[src/rtl/serial_compare_ctrl.sv]
// Bit-serial word comparator controller: streams captured operands MSB first to an
// external 1-bit comparator. Optional early exit with SERIAL_COMPARE_EARLY_EXIT_EN.
module serial_compare_ctrl #(
    parameter int WIDTH = 8
) (
    input  logic             clk,
    input  logic             rst_n,
    input  logic             start,
    input  logic [WIDTH-1:0] a,
    input  logic [WIDTH-1:0] b,
    output logic             cmp_in0,
    output logic             cmp_in1,
    input  logic             cmp_lower,
    input  logic             cmp_equal,
    input  logic             cmp_higher,
    output logic             busy,
    output logic             done,
    output logic             lower,
    output logic             equal,
    output logic             higher
);

    localparam int IW = (WIDTH > 1) ? $clog2(WIDTH) : 1;

`ifdef SERIAL_COMPARE_EARLY_EXIT_EN
    localparam logic EARLY_EXIT = 1'b1;
`else
    localparam logic EARLY_EXIT = 1'b0;
`endif

    typedef enum logic [1:0] {
        IDLE = 2'd0,
        RUN  = 2'd1,
        DONE = 2'd2
    } state_t;

    state_t           state_q;
    logic [WIDTH-1:0] a_q;
    logic [WIDTH-1:0] b_q;
    logic [IW-1:0]    idx_q;
    logic             scan_end_q;
    logic             diff_lt_q;
    logic             diff_gt_q;
    logic             busy_q;
    logic             done_q;
    logic             lower_q;
    logic             equal_q;
    logic             higher_q;

    logic [1:0]       bit_diff_s;
    logic             found_s;

    // Only a clean one-hot lower/higher marks a difference; anything else counts as equal.
    function automatic logic [1:0] decode_diff(input logic lo, input logic eq, input logic hi);
        case ({lo, eq, hi})
            3'b100:  return 2'b10;
            3'b001:  return 2'b01;
            default: return 2'b00;
        endcase
    endfunction

    // Comparator-side decode and operand bit steering.
    always_comb begin
        bit_diff_s = decode_diff(cmp_lower, cmp_equal, cmp_higher);
        found_s    = diff_lt_q | diff_gt_q;
        if (state_q == RUN && !scan_end_q) begin
            cmp_in0 = a_q[idx_q];
            cmp_in1 = b_q[idx_q];
        end else begin
            cmp_in0 = 1'b0;
            cmp_in1 = 1'b0;
        end
    end

    // Control FSM: the result of each bit is registered one edge after it is presented,
    // so the word result is published one cycle after the deciding bit was sampled.
    always_ff @(posedge clk) begin
        if (!rst_n) begin
            state_q    <= IDLE;
            a_q        <= {WIDTH{1'b0}};
            b_q        <= {WIDTH{1'b0}};
            idx_q      <= {IW{1'b0}};
            scan_end_q <= 1'b0;
            diff_lt_q  <= 1'b0;
            diff_gt_q  <= 1'b0;
            busy_q     <= 1'b0;
            done_q     <= 1'b0;
            lower_q    <= 1'b0;
            equal_q    <= 1'b0;
            higher_q   <= 1'b0;
        end else begin
            case (state_q)
                IDLE: begin
                    done_q <= 1'b0;
                    if (start) begin
                        a_q        <= a;
                        b_q        <= b;
                        idx_q      <= IW'(WIDTH - 1);
                        scan_end_q <= 1'b0;
                        diff_lt_q  <= 1'b0;
                        diff_gt_q  <= 1'b0;
                        lower_q    <= 1'b0;
                        equal_q    <= 1'b0;
                        higher_q   <= 1'b0;
                        busy_q     <= 1'b1;
                        state_q    <= RUN;
                    end
                end
                RUN: begin
                    if (scan_end_q || (EARLY_EXIT && found_s)) begin
                        lower_q  <= diff_lt_q;
                        higher_q <= diff_gt_q;
                        equal_q  <= ~found_s;
                        done_q   <= 1'b1;
                        state_q  <= DONE;
                    end else begin
                        if (!found_s) begin
                            {diff_lt_q, diff_gt_q} <= bit_diff_s;
                        end
                        if (idx_q == {IW{1'b0}}) begin
                            scan_end_q <= 1'b1;
                        end else begin
                            idx_q <= idx_q - IW'(1);
                        end
                    end
                end
                DONE: begin
                    done_q  <= 1'b0;
                    busy_q  <= 1'b0;
                    state_q <= IDLE;
                end
                default: begin
                    done_q  <= 1'b0;
                    busy_q  <= 1'b0;
                    state_q <= IDLE;
                end
            endcase
        end
    end

    assign busy   = busy_q;
    assign done   = done_q;
    assign lower  = lower_q;
    assign equal  = equal_q;
    assign higher = higher_q;

endmodule

[config.mk]
export PLATFORM = asap7
export DESIGN_NAME = serial_compare_ctrl
export DESIGN_NICKNAME = d
export VERILOG_FILES = /design/src/rtl/serial_compare_ctrl.sv
export SDC_FILE = /design/constraint.sdc
export NUM_CORES = 1
export LEC_CHECK = 0
export BUFFER_PORTS_ARGS = -buffer_cell BUFx2_ASAP7_75t_R
export CAP_MARGIN = 15
export CORE_UTILIZATION = 45
export CORNER = WC
export CTS_CLUSTER_SIZE = 10
export DETAILED_ROUTE_END_ITERATION = 7
export GPL_TIMING_DRIVEN = 1
export PLACE_DENSITY = 0.78
export SYNTH_ARGS = -nofsm -noshare
export SYNTH_HDL_FRONTEND = slang
export SYNTH_SLANG_ARGS = --single-unit
[constraint.sdc]
# times in ps, capacitances in fF
create_clock -name clk -period 640 [get_ports clk]
set_input_delay 32 -clock clk [delete_from_list [all_inputs] [get_ports clk]]
set_output_delay 32 -clock clk [all_outputs]
set_load 2 [all_outputs]
# Yosys cells after proc, flatten, opt, wreduce, memory -nomap -nowiden
# Index checks and enable logic that the tools add are counted.
dict set report op_classes {
  addsub 1
  n_lt_le_gt_ge 1
  n_eq_ne 8
  n_mux 32
  bitwise_logic 3
  reduce_logical 13
}
# operator count
set op_table {}
lappend op_table {{2-to-1 mux 1 bit} 15}
lappend op_table {{one-hot mux 1 bit (2 select lines)} 7}
lappend op_table {{!= test 2 bit, second input constant} 5}
lappend op_table {{AND reduction 2 bit} 5}
lappend op_table {{2-to-1 mux 3 bit} 3}
lappend op_table {{one-hot mux 2 bit (2 select lines)} 2}
lappend op_table {{AND reduction 4 bit} 2}
lappend op_table {{binary-select mux 1 bit (select 3 bit)} 2}
lappend op_table {{one-hot mux 3 bit (2 select lines)} 1}
lappend op_table {{< comparator 3 x 4 -> 1 bit, second input constant} 1}
lappend op_table {{2-to-1 mux 2 bit} 2}
lappend op_table {{equality test 3 x 1 -> 1 bit, second input constant} 1}
lappend op_table {{equality test 3 bit, second input constant} 1}
lappend op_table {{zero test 3 bit} 1}
lappend op_table {{AND reduction 3 bit} 1}
lappend op_table {{subtractor 3 x 1 -> 3 bit, second input constant} 1}
lappend op_table {{equality test 2 x 1 -> 1 bit, second input constant} 1}
lappend op_table {{zero test 2 bit} 1}
lappend op_table {{inverter 1 bit} 2}
lappend op_table {{nonzero test 2 bit} 1}
lappend op_table {{logical AND 1 bit} 1}
lappend op_table {{zero test 1 bit} 1}
lappend op_table {{OR 1 bit} 1}
dict set report word_totals {
  regBits 29
  inputBits 22
  out_inout_bits 7
  elab_cells 70
}

# Longest topological paths before layout
# Gate-level depths: netlist (run 1).
dict set report logic_depth {
  word_depth 5
  mapped_depth 6
  ltp_nobuf 4
}

# Worst setup path after synthesis (run 1)
# No wires, ideal clock.
dict set report synth_path {
  kind {register to register}
  from {reg state_q[0]}
  to {reg a_q[4]}
  setup_time_ps 7.9
  arrival_ps 327.0
  required_time_ps 632.1
  path_slack_ps 305.0
  stages_incl_launch_ff 7
  path_buffers 2
  synth_period_minus_slack_ps 335.0
  cell_sequence {DFFHQNx1 > AND2x4 > NAND2x2 > BUFx6f > NAND2x1 > OA211x2 > BUFx6f}
}
dict set report synth_between {
  elab_chain_len 2
}
# item line_no
set synth_rtl {}
lappend synth_rtl {{start, declared} 37} ;# state_t state_q;
lappend synth_rtl {{start signal, assigned} 79} ;# state_q <= IDLE;
lappend synth_rtl {{start signal, assigned} 106} ;# state_q <= RUN;
lappend synth_rtl {{start signal, assigned} 115} ;# state_q <= DONE;
lappend synth_rtl {{zero test 2 bit} 92} ;# case (state_q)
lappend synth_rtl {{AND reduction 2 bit (no line)} --}
lappend synth_rtl {{end signal, assigned} 80} ;# a_q <= {WIDTH{1'b0}};
lappend synth_rtl {{end, declared} 38} ;# logic [WIDTH-1:0] a_q;
# Every way passes these cells.
# A chain may end at the register's enable or synchronous reset.

# Worst setup path after layout (run 1)
dict set report layout_path {
  from {reg idx_q[0]}
  to {out cmp_in1}
}
dict set report layout_between {
  elab_chain_len 3
}
# item line_no
set layout_rtl {}
lappend layout_rtl {{start, declared} 40} ;# logic [IW-1:0] idx_q;
lappend layout_rtl {{start signal, assigned} 82} ;# idx_q <= {IW{1'b0}};
lappend layout_rtl {{start signal, assigned} 98} ;# idx_q <= IW'(WIDTH - 1);
lappend layout_rtl {{start signal, assigned} 123} ;# idx_q <= idx_q - IW'(1);
lappend layout_rtl {{binary-select mux 1 bit (select 3 bit)} 68} ;# cmp_in1 = b_q[idx_q];
lappend layout_rtl {{2-to-1 mux 1 bit (not written as such)} 68}
lappend layout_rtl {{2-to-1 mux 1 bit} 66} ;# if (state_q == RUN && !scan_end_q) begin
lappend layout_rtl {{end, declared} 12} ;# output logic cmp_in1,
# Every way passes these cells. The select of a mux whose other input is x is not followed.

==> metrics, run 1 <==
I/O pin count=29; Area Growth Syn to Fin=9.481%; first-pass GRT wire length=570 µm; Reg clk slew, reported paths=40 ps; Reg2Reg Depth=2; grt M3 use=11.00%; count of final hold-check violations=0; Initial Util=47.13%; Final Setup Violations=0; Hold Path Class=input port to register; vias in the first global route=1,396; Setup Fix Bufs, Post-CTS=0; Post-synth top cells=DFFHQNx1 (29), OA211x2 (24), INVx1 (21), NAND2x1 (21), BUFx2 (20); FFs w/ async S/R, synth=0%; sequential power share=52.8%; antenna cells=0; switch share=27.47%; wire per inst=1.393 µm; top_reg_cell synth=DFFHQNx1; top-count cell post-synth=DFFHQNx1; cts repair resizes=0; post-route ant nets=0; largest family of logic cells by synthesized area=compound AO/OA/AOI/OAI gates; synth warn=1; die area=80.80 µm²; via count=1,449; Hold Crit Depth=2; busiest grt layer=M2; RSZ-0062 raised after global routing=no; drt total wl=337 µm; Die Ht=8.989 µm; Max Cap Viol=0; row count=25; Mapped Avg Cell Area=0.1235 µm²; Worst Setup Path Type=register to output pin; period utilization=77.20%; port bufs=28; register area=8.456 µm²; cell taking the most area after synthesis=DFFHQNx1; Simple-Gate Fraction of Synth Area=20.09%; worst skew pair latency=71 ps; FF+latch count, synth=29; pins over their slew limit=0; global route overflow=0; CTS buffer count=5; complex-gate fraction of the synthesized area=25.33%; final-layout fill cell count=251; status=finished clean; Netlist cell types=21; WP data required=608 ps; net switching power=0.02623 mW; clock share of power=23.9%; TritonCTS clock tree=done; drt pass-1 iters=3; Final min period=494.1 ps; placed cell areas=22.86 µm²; pre-CTS setup slack=228.9 ps; Logic pwr share=23.3%; # DRC=0; M2 Track Usage GR=11.30%; setup TNS=0 ps; core area=46.66 µm²; H-tree Lvls=2; placer congestion estimate=0.4784; Design Area, Final=24.07 µm²; Synth Instances=178; Syn Nets=200; Arr. time, crit path=462 ps; 1st-iter DRT viols=33; final worst slack=145.9 ps; PD cells=3967 nW/µm²; CTS root buffer=BUFx2; largest net degree at the start of global routing=28; cell internal pwr=0.06900 mW; sequential share of the synthesized area=38.46%; Clock Sinks=29; DIE WIDTH=8.989 µm; Fmax achieved=2024 MHz; share of cells above drive strength 1=43.23%; largest cells by area after synthesis=DFFHQNx1 (38%), OA211x2 (13%), NAND2x1 (8.4%), BUFx2 (6.6%), AO21x1 (4.8%); GRT Total Usage=5.664%; Mapped Area=21.99 µm²; CP endpoint kind=output pin; M4 Usage GRT=2.046%; post-DP HPWL=242.4 µm; XOR/XNOR Fraction of Synth Area=0%; Adder-Cell Fraction of Synth Area=0%; largest fanout on the critical path=19; Vias per Instance=5.988; Final #Nets=214; Slew Limit Headroom=26.99%; measured slew at the worst slew-check pin=233.6 ps; Worst Setup Start Kind=register; Worst Skew=5.677 ps; worst vdd ir=0.8519 mV; share of the synthesized area in the top cell type=38.46%; Max Buffers Root-to-Sink=2; leakage power=262.2 nW; multi-input logic area=9.987 µm²
-- worst max-delay path, stage by stage (launching register included) --
cell and delay, ps:
DFFHQNx1 181, INVx1 64, NAND2x1 34, AO21x1 33
AND4x1 45, BUFx2 34
-- final timing paths --
kind | startpoint | endpoint | slack (ps)
max | idx_q[0]$_SDFFE_PN0P_ | cmp_in1 | 146
min | a[0] | a_q[0]$_SDFFE_PN0P_ | 5
max reg2reg | state_q[1]$_SDFFE_PN0P_ | b_q[1]$_SDFFE_PN0P_ | 233
min reg2reg | lower$_SDFFE_PN0P_ | lower$_SDFFE_PN0P_ | 102
-- registers in the layout (all words and copies together), names as in the netlist --
register,cells
a_q,8
b_q,8
idx_q,3
state_q,2
busy,1
diff_gt_q,1
diff_lt_q,1
done,1
equal,1
higher,1
lower,1
scan_end_q,1
-- what timing repair did --
| action | CTS | global route |
|---|---|---|
| hold endpoints to repair | 0 | 9 |
| endpoints found under the setup margin | 0 | 0 |
| hold buffers | 0 | 9 |
-- layout by cell type, fill, tap and decap left out, drive strengths merged --
master	count
NAND2	22
OR5	1
DFFHQN	29
OR4	2
OA211	24
AND5	2
AND4	5
BUF	44
INV	21
AOI211	2
AO21	12
AND2	4
NOR2	4
OR3	4
AND3	3
AOI21	3
OA21	10
-- stage by stage --
stage	instances	power, mW	utilization, %	hold slack [ps]
after global routing	242	0.09868	51.59	0.01790
after floorplan	178	0.07406	-	59.46
after global placement	226	0.07358	49.00	87.70
final	242	0.09549	51.59	5.000
after CTS	233	0.09549	50.19	1.650
after detailed placement	226	0.07368	49.00	88.01
-- metal layers --
metal | wire (µm) | up-vias
M7 | 0 | -
M6 | 0 | 0
M5 | 22 | 0
M4 | 24 | 23
M3 | 157 | 61
M2 | 133 | 749
M1 | - | 616
-- kinds of logic (layout without fill, tap and decap cells) --
logic type,Yosys count,in the layout
and+or+nand+nor,47,47
DFF,29,29
AOI/OAI and AO/OA,51,51
buffers and inverters,51,65
-- power groups by stage --
stage | combinational, mW | sequential (mW) | clock [mW]
finish | 0.0222 | 0.0505 | 0.0228
global route | 0.0235 | 0.0508 | 0.0244
CTS | 0.0216 | 0.0505 | 0.0234
detailed placement | 0.0215 | 0.0521 | 0
global placement | 0.0214 | 0.0522 | 0
floorplan | 0.0240 | 0.0500 | 0
-- cell type report --
class                           count  area share (%)
Timing Repair Buffer               37           11.21
Tap cell                           50           6.057
Inverter                           21           3.816
Multi-Input combinational cell     98           41.49
Clock buffer                        7           2.302
Sequential cell                    29           35.13
No activity file was read; power rests on OpenSTA's default activity.
==> run 2: changes to the inputs <==
==> constraint.sdc (replaced) <==
# times in ps, capacitances in fF
create_clock -name clk -period 480 [get_ports clk]
set_input_delay 24 -clock clk [delete_from_list [all_inputs] [get_ports clk]]
set_output_delay 24 -clock clk [all_outputs]
set_load 2 [all_outputs]
==> run 2 against run 1 <==
Effect of this change:
- via count increased by 5.2%
- clock skew increased by 1.9 ps
- cell count increased by 5.0%
- die area unchanged
==> metrics, run 2 (synthesis results as in run 1) <==
CTS buffer count=5 (unchanged); WL M2=135 µm (+1.5%); count of final hold-check violations=0 (unchanged); DIE WIDTH=8.989 µm (unchanged); 1st-iter DRT viols=31 (-6.1%); final-layout fill cell count=240 (-4.4%); drt total wl=353 µm (+4.7%); largest fanout on the critical path=11 (-8); pins over their slew limit=0 (unchanged); core area=46.66 µm² (unchanged); PD cells=5387 nW/µm² (+36%); worst vdd ir=1.333 mV (+56%); Area Growth Syn to Fin=13.86%; register area=8.456 µm² (unchanged); setup TNS=0 ps (unchanged); Arr. time, crit path=407 ps (-55 ps); final core utilization=53.66% (+2.1 points); CP endpoint kind=output pin; FF-to-FF Start=state_q[0]$_SDFFE_PN0P_; Worst R2R End=a_q[7]$_SDFFE_PN0P_; H-tree Lvls=2 (unchanged); M3 WL=170 µm (+8.3%); hold_sp=cmp_higher; Reg2Reg Setup Slack=115 ps (-117 ps); Max Buffers Root-to-Sink=2 (unchanged); RSZ-0062 raised after global routing=no; post-route ant nets=0 (unchanged); die area=80.80 µm² (unchanged); Reg clk slew, reported paths=49 ps (+9 ps); Worst Skew=7.621 ps (+1.945 ps); Final min period=431.2 ps; Reg2Reg Depth=3 (+1); wire per inst=1.390 µm (-0.20%); Final #Nets=225 (+5.1%); Worst Setup Start Kind=register; Worst Setup Path Type=register to output pin; GRT Total Usage=6.100% (+0.44 points); largest net degree at the start of global routing=28 (unchanged); row count=25 (unchanged); global route overflow=0 (unchanged); Clock Sinks=29 (unchanged); # DRC=0 (unchanged); M4 wire length=24 µm (unchanged); post-DP HPWL=250.3 µm (+3.3%); Min-Delay Endpoint=diff_gt_q$_SDFFE_PN0P_; share of cells above drive strength 1=46.57% (+3.3 points); Slew Limit Headroom=42.29% (+15 points); via count=1,525 (+5.2%); placer congestion estimate=0.4801 (+0.36%); drt pass-1 iters=4 (+1); antenna cells=0 (unchanged); worst skew pair latency=77 ps (+6 ps); cts repair resizes=0 (unchanged); Initial Util=47.13% (unchanged); Fmax achieved=2319 MHz; Hold Crit Depth=3 (+1); Vias per Instance=6.004 (+0.27%); I/O pin count=29 (unchanged); Hold Path Class=input port to register; most frequent cells in the layout=BUFx2 (53), DFFHQNx1 (29), OA211x2 (24), INVx1 (21), NAND2x1 (21); Die Ht=8.989 µm (unchanged); Regs by FF count=a_q: 8 flops, b_q: 8 flops, idx_q: 3 flops; measured slew at the worst slew-check pin=184.7 ps (-48.98 ps); Max Cap Viol=0 (unchanged); Design Area, Final=25.03 µm² (+4.0%); CTS root buffer=BUFx2; period utilization=89.83%; status=finished clean; vias in the first global route=1,502 (+7.6%); WP data required=456 ps (-152 ps); port bufs=28 (unchanged); multi-input logic area=9.987 µm² (unchanged); first-pass GRT wire length=608 µm (+6.7%); TritonCTS clock tree=done; commonest non-fill, non-tap cell in the layout=BUFx2; Final Setup Violations=0 (unchanged); leakage power=276.8 nW (+5.6%); placed cell areas=23.08 µm² (+0.96%)
[run 2: how the worst max path moves through the flow]
stage / startpoint / endpoint / depth (start not counted) / slack, ps
final: idx_q[0]$_SDFFE_PN0P_ / cmp_in0 / 6 / 49
after floorplan: state_q[0]$_SDFFE_PN0P_ / a_q[4]$_SDFFE_PN0P_ / 6 / 145
after detailed placement: state_q[0]$_SDFFE_PN0P_ / a_q[0]$_SDFFE_PN0P_ / 3 / 123
after global placement: state_q[0]$_SDFFE_PN0P_ / a_q[2]$_SDFFE_PN0P_ / 3 / 128
after global routing: idx_q[0]$_SDFFE_PN0P_ / cmp_in1 / 6 / 32
after CTS: idx_q[0]$_SDFFE_PN0P_ / cmp_in0 / 6 / 47
[run 2: what timing repair did]
action,in CTS,in global routing
endpoints found under the hold margin,17,0
setup buffers,0,0
hold buffers,17,0
[run 2: per-layer routing]
metal	GRT usage, %	part of all wire [%]	up-vias
M4	2.204	6.8	27
M5	4.011	6.5	0
M2	12.32	38	786
M1	-	-	639
M6	0	0	0
M7	0	0	-
M3	11.44	48	73
[run 2: layout make-up]
type,instances,share of cell area (%)
Clock inverter,2,0.5824
Clock buffer,6,2.271
Tap cell,50,5.824
Timing Repair Buffer,48,13.98
Multi-Input combinational cell,98,39.90
Sequential cell,29,33.78
Inverter,21,3.669
[run 2: critical path: stages, from the launching register on]
cell      delay [ps]
DFFHQNx1          89
BUFx2             60
NAND2x1           20
OA211x2           53
OR3x1             47
AND4x1            27
BUFx2             32
[run 2: through the flow]
| stage | hold WS, ps | power (mW) | cells | worst slack, ps |
|---|---|---|---|---|
| finish | 6.205 | 0.1349 | 254 | 48.83 |
| global route | 2.538 | 0.1395 | 254 | 31.82 |
| CTS | 4.748 | 0.1354 | 254 | 46.72 |
| detailed placement | 79.97 | 0.09853 | 229 | 123.4 |
| global placement | 79.78 | 0.09841 | 229 | 127.9 |
| floorplan | 51.46 | 0.09865 | 178 | 145.0 |
[run 2: report_power, final]
part	switching [mW]	total [mW]	internal, mW
Combinational	0.0140	0.0323	0.0182
Sequential	0.00395	0.0658	0.0617
Clock	0.0202	0.0367	0.0165
==> run 3: changes to the inputs <==
--- a/config.mk
+++ b/config.mk
@@ -5,14 +5,14 @@
 export SDC_FILE = /design/constraint.sdc
 export NUM_CORES = 1
 export LEC_CHECK = 0
-export BUFFER_PORTS_ARGS = -buffer_cell BUFx2_ASAP7_75t_R
 export CAP_MARGIN = 15
 export CORE_UTILIZATION = 45
 export CORNER = WC
 export CTS_CLUSTER_SIZE = 10
 export DETAILED_ROUTE_END_ITERATION = 7
+export DONT_BUFFER_PORTS = 1
 export GPL_TIMING_DRIVEN = 1
-export PLACE_DENSITY = 0.78
+export PLACE_DENSITY = 0.72
 export SYNTH_ARGS = -nofsm -noshare
 export SYNTH_HDL_FRONTEND = slang
 export SYNTH_SLANG_ARGS = --single-unit
==> run 3 against run 2 <==
Effect of this change:
- critical path type unchanged
- utilization decreased by 0.81 points
- combinational power about the same
- hold slack improved by 4.5 ps
- clock power rose by 15%
- power grew 4.2%
- clock skew fell by 0.72 ps
- register-to-register slack got worse by 25 ps
- global-route usage rose by 0.11 points
- wire length increased by 3.7%
==> metrics, run 3 (synthesis results as in run 1) <==
status=finished clean; post-route ant nets=0 (unchanged); CP endpoint kind=output pin; Reg clk slew, reported paths=41 ps (-8 ps); vias in the first global route=1,538 (+2.4%); Die Ht=8.989 µm (unchanged); Worst Setup Path Type=register to output pin; Vias per Instance=6.085 (+1.4%); measured slew at the worst slew-check pin=183.1 ps (-1.579 ps); CP max-delay cell=DFFHQNx1; leakage power=278.3 nW (+0.54%); placed cell areas=20.97 µm² (-9.2%); worst vdd ir=1.163 mV (-13%); CTS buffer count=5 (unchanged); Fmax achieved=2221 MHz (-4.2%); Max Buffers Root-to-Sink=2 (unchanged); RSZ-0062 raised after global routing=no; 1st-iter DRT viols=45 (+45%); Regs by FF count=a_q: 8 flops, b_q: 8 flops, idx_q: 3 flops; Clock Sinks=29 (unchanged); PD cells=5702 nW/µm² (+5.9%); most frequent cells in the layout=BUFx2 (47), DFFHQNx1 (29), OA211x2 (24), INVx1 (21), NAND2x1 (21); die area=80.80 µm² (unchanged); DIE WIDTH=8.989 µm (unchanged); Area Growth Syn to Fin=12.13%; core area=46.66 µm² (unchanged); Hold Path Class=input port to register; Worst Setup Start Kind=register; TritonCTS clock tree=done; Setup Fix Bufs, Post-CTS=0 (unchanged); WL M2=134 µm (-0.74%); Max Cap Viol=0 (unchanged); commonest non-fill, non-tap cell in the layout=BUFx2; H-tree Lvls=2 (unchanged); M4 wire length=30 µm (+25%); wire per inst=1.482 µm (+6.6%); row count=25 (unchanged); multi-input logic area=9.987 µm² (unchanged); register area=8.456 µm² (unchanged); Worst Skew=6.898 ps (-0.7232 ps); Slew Limit Headroom=42.79% (+0.49 points); count of final hold-check violations=0 (unchanged); Final Setup Violations=0 (unchanged); largest net degree at the start of global routing=28 (unchanged); I/O pin count=29 (unchanged); slowest cell delay on critical path=111 ps (+22 ps); Arr. time, crit path=426 ps (+19 ps); CTS root buffer=BUFx2; final core utilization=52.84% (-0.81 points); drt pass-1 iters=2 (-2); post-DP HPWL=260.7 µm (+4.2%); share of cells above drive strength 1=44.67% (-1.9 points); port bufs=0 (-100%); first-pass GRT wire length=628 µm (+3.3%); WP data required=456 ps (about the same); period utilization=93.78% (+4.0 points); worst path cell trace=BUFx2 -> NAND2x1 -> OA211x2 -> OR3x1 -> AND4x1; M3 WL=184 µm (+8.2%); worst skew pair latency=74 ps (-3 ps); Hold Worst Slack=10.67 ps (+4.468 ps); Design Area, Final=24.65 µm² (-1.5%); Final #Nets=218 (-3.1%); antenna cells=0 (unchanged); pins over their slew limit=0 (unchanged); final-layout fill cell count=229 (-4.6%); drt total wl=366 µm (+3.7%); largest fanout on the critical path=14 (+3); setup TNS=0 ps (unchanged); Final min period=450.2 ps (+19.00 ps); placer congestion estimate=0.4864 (+1.3%); Initial Util=47.13% (unchanged); via count=1,503 (-1.4%); # DRC=0 (unchanged); GRT Total Usage=6.215% (+0.11 points); global route overflow=0 (unchanged)
run 3: cell count changes in the layout (fill, tap and decap cells not counted):
cell	before	now
BUFx2	53	47
BUFx10	1	2
INVx3	2	0
run 3: power by group:
| group | switching (mW) | internal, mW |
|---|---|---|
| clock network | 0.0187 | 0.0234 |
| registers | 0.00434 | 0.0618 |
| logic | 0.0138 | 0.0182 |
| total | 0.0369 | 0.103 |
run 3: worst paths after layout:
check	from	endpoint	slack, ps	cells after the start
min	start	busy$_SDFFE_PN0P_	11	2
max reg2reg	state_q[0]$_SDFFE_PN0P_	b_q[2]$_SDFFE_PN0P_	90	5
max	idx_q[0]$_SDFFE_PN0P_	cmp_in0	30	5
min reg2reg	higher$_SDFFE_PN0P_	higher$_SDFFE_PN0P_	103	2
run 3: layer usage:
metal	global-route usage, %	part of all wire, %
M5	2.527	4.4
M2	11.95	37
M7	0	0
M3	13.24	50
M6	0	0
M4	2.361	8.2
run 3: final cells by class:
cell class	instances	area share, %
repair buffers	41	12.12
clock buffers	8	3.430
multi-input cells	98	40.51
flip-flops and latches	29	34.30
inverters	21	3.726
well taps	50	5.914
run 3: timing repair:
item                      CTS  global route
resized for setup           0             0
hold buffers               39             0
hold endpoints to repair   29             0
run 3: critical path: cells and delay by family, from the launching register on:
| kind | cells | cell delay (ps) |
|---|---|---|
| simple gates | 3 | 106 |
| buf+inv | 1 | 80 |
| compound gates | 1 | 54 |
| flops | 1 | 111 |
run 3: through the flow:
stage	cells	worst slack, ps	power (mW)
2_1_floorplan	178	145.0	0.09865
3_3_place_gp	200	118.6	0.09431
3_5_place_dp	200	120.8	0.09461
4_1_cts	247	31.07	0.1410
5_1_grt	247	15.20	0.1450
6_report	247	29.84	0.1406
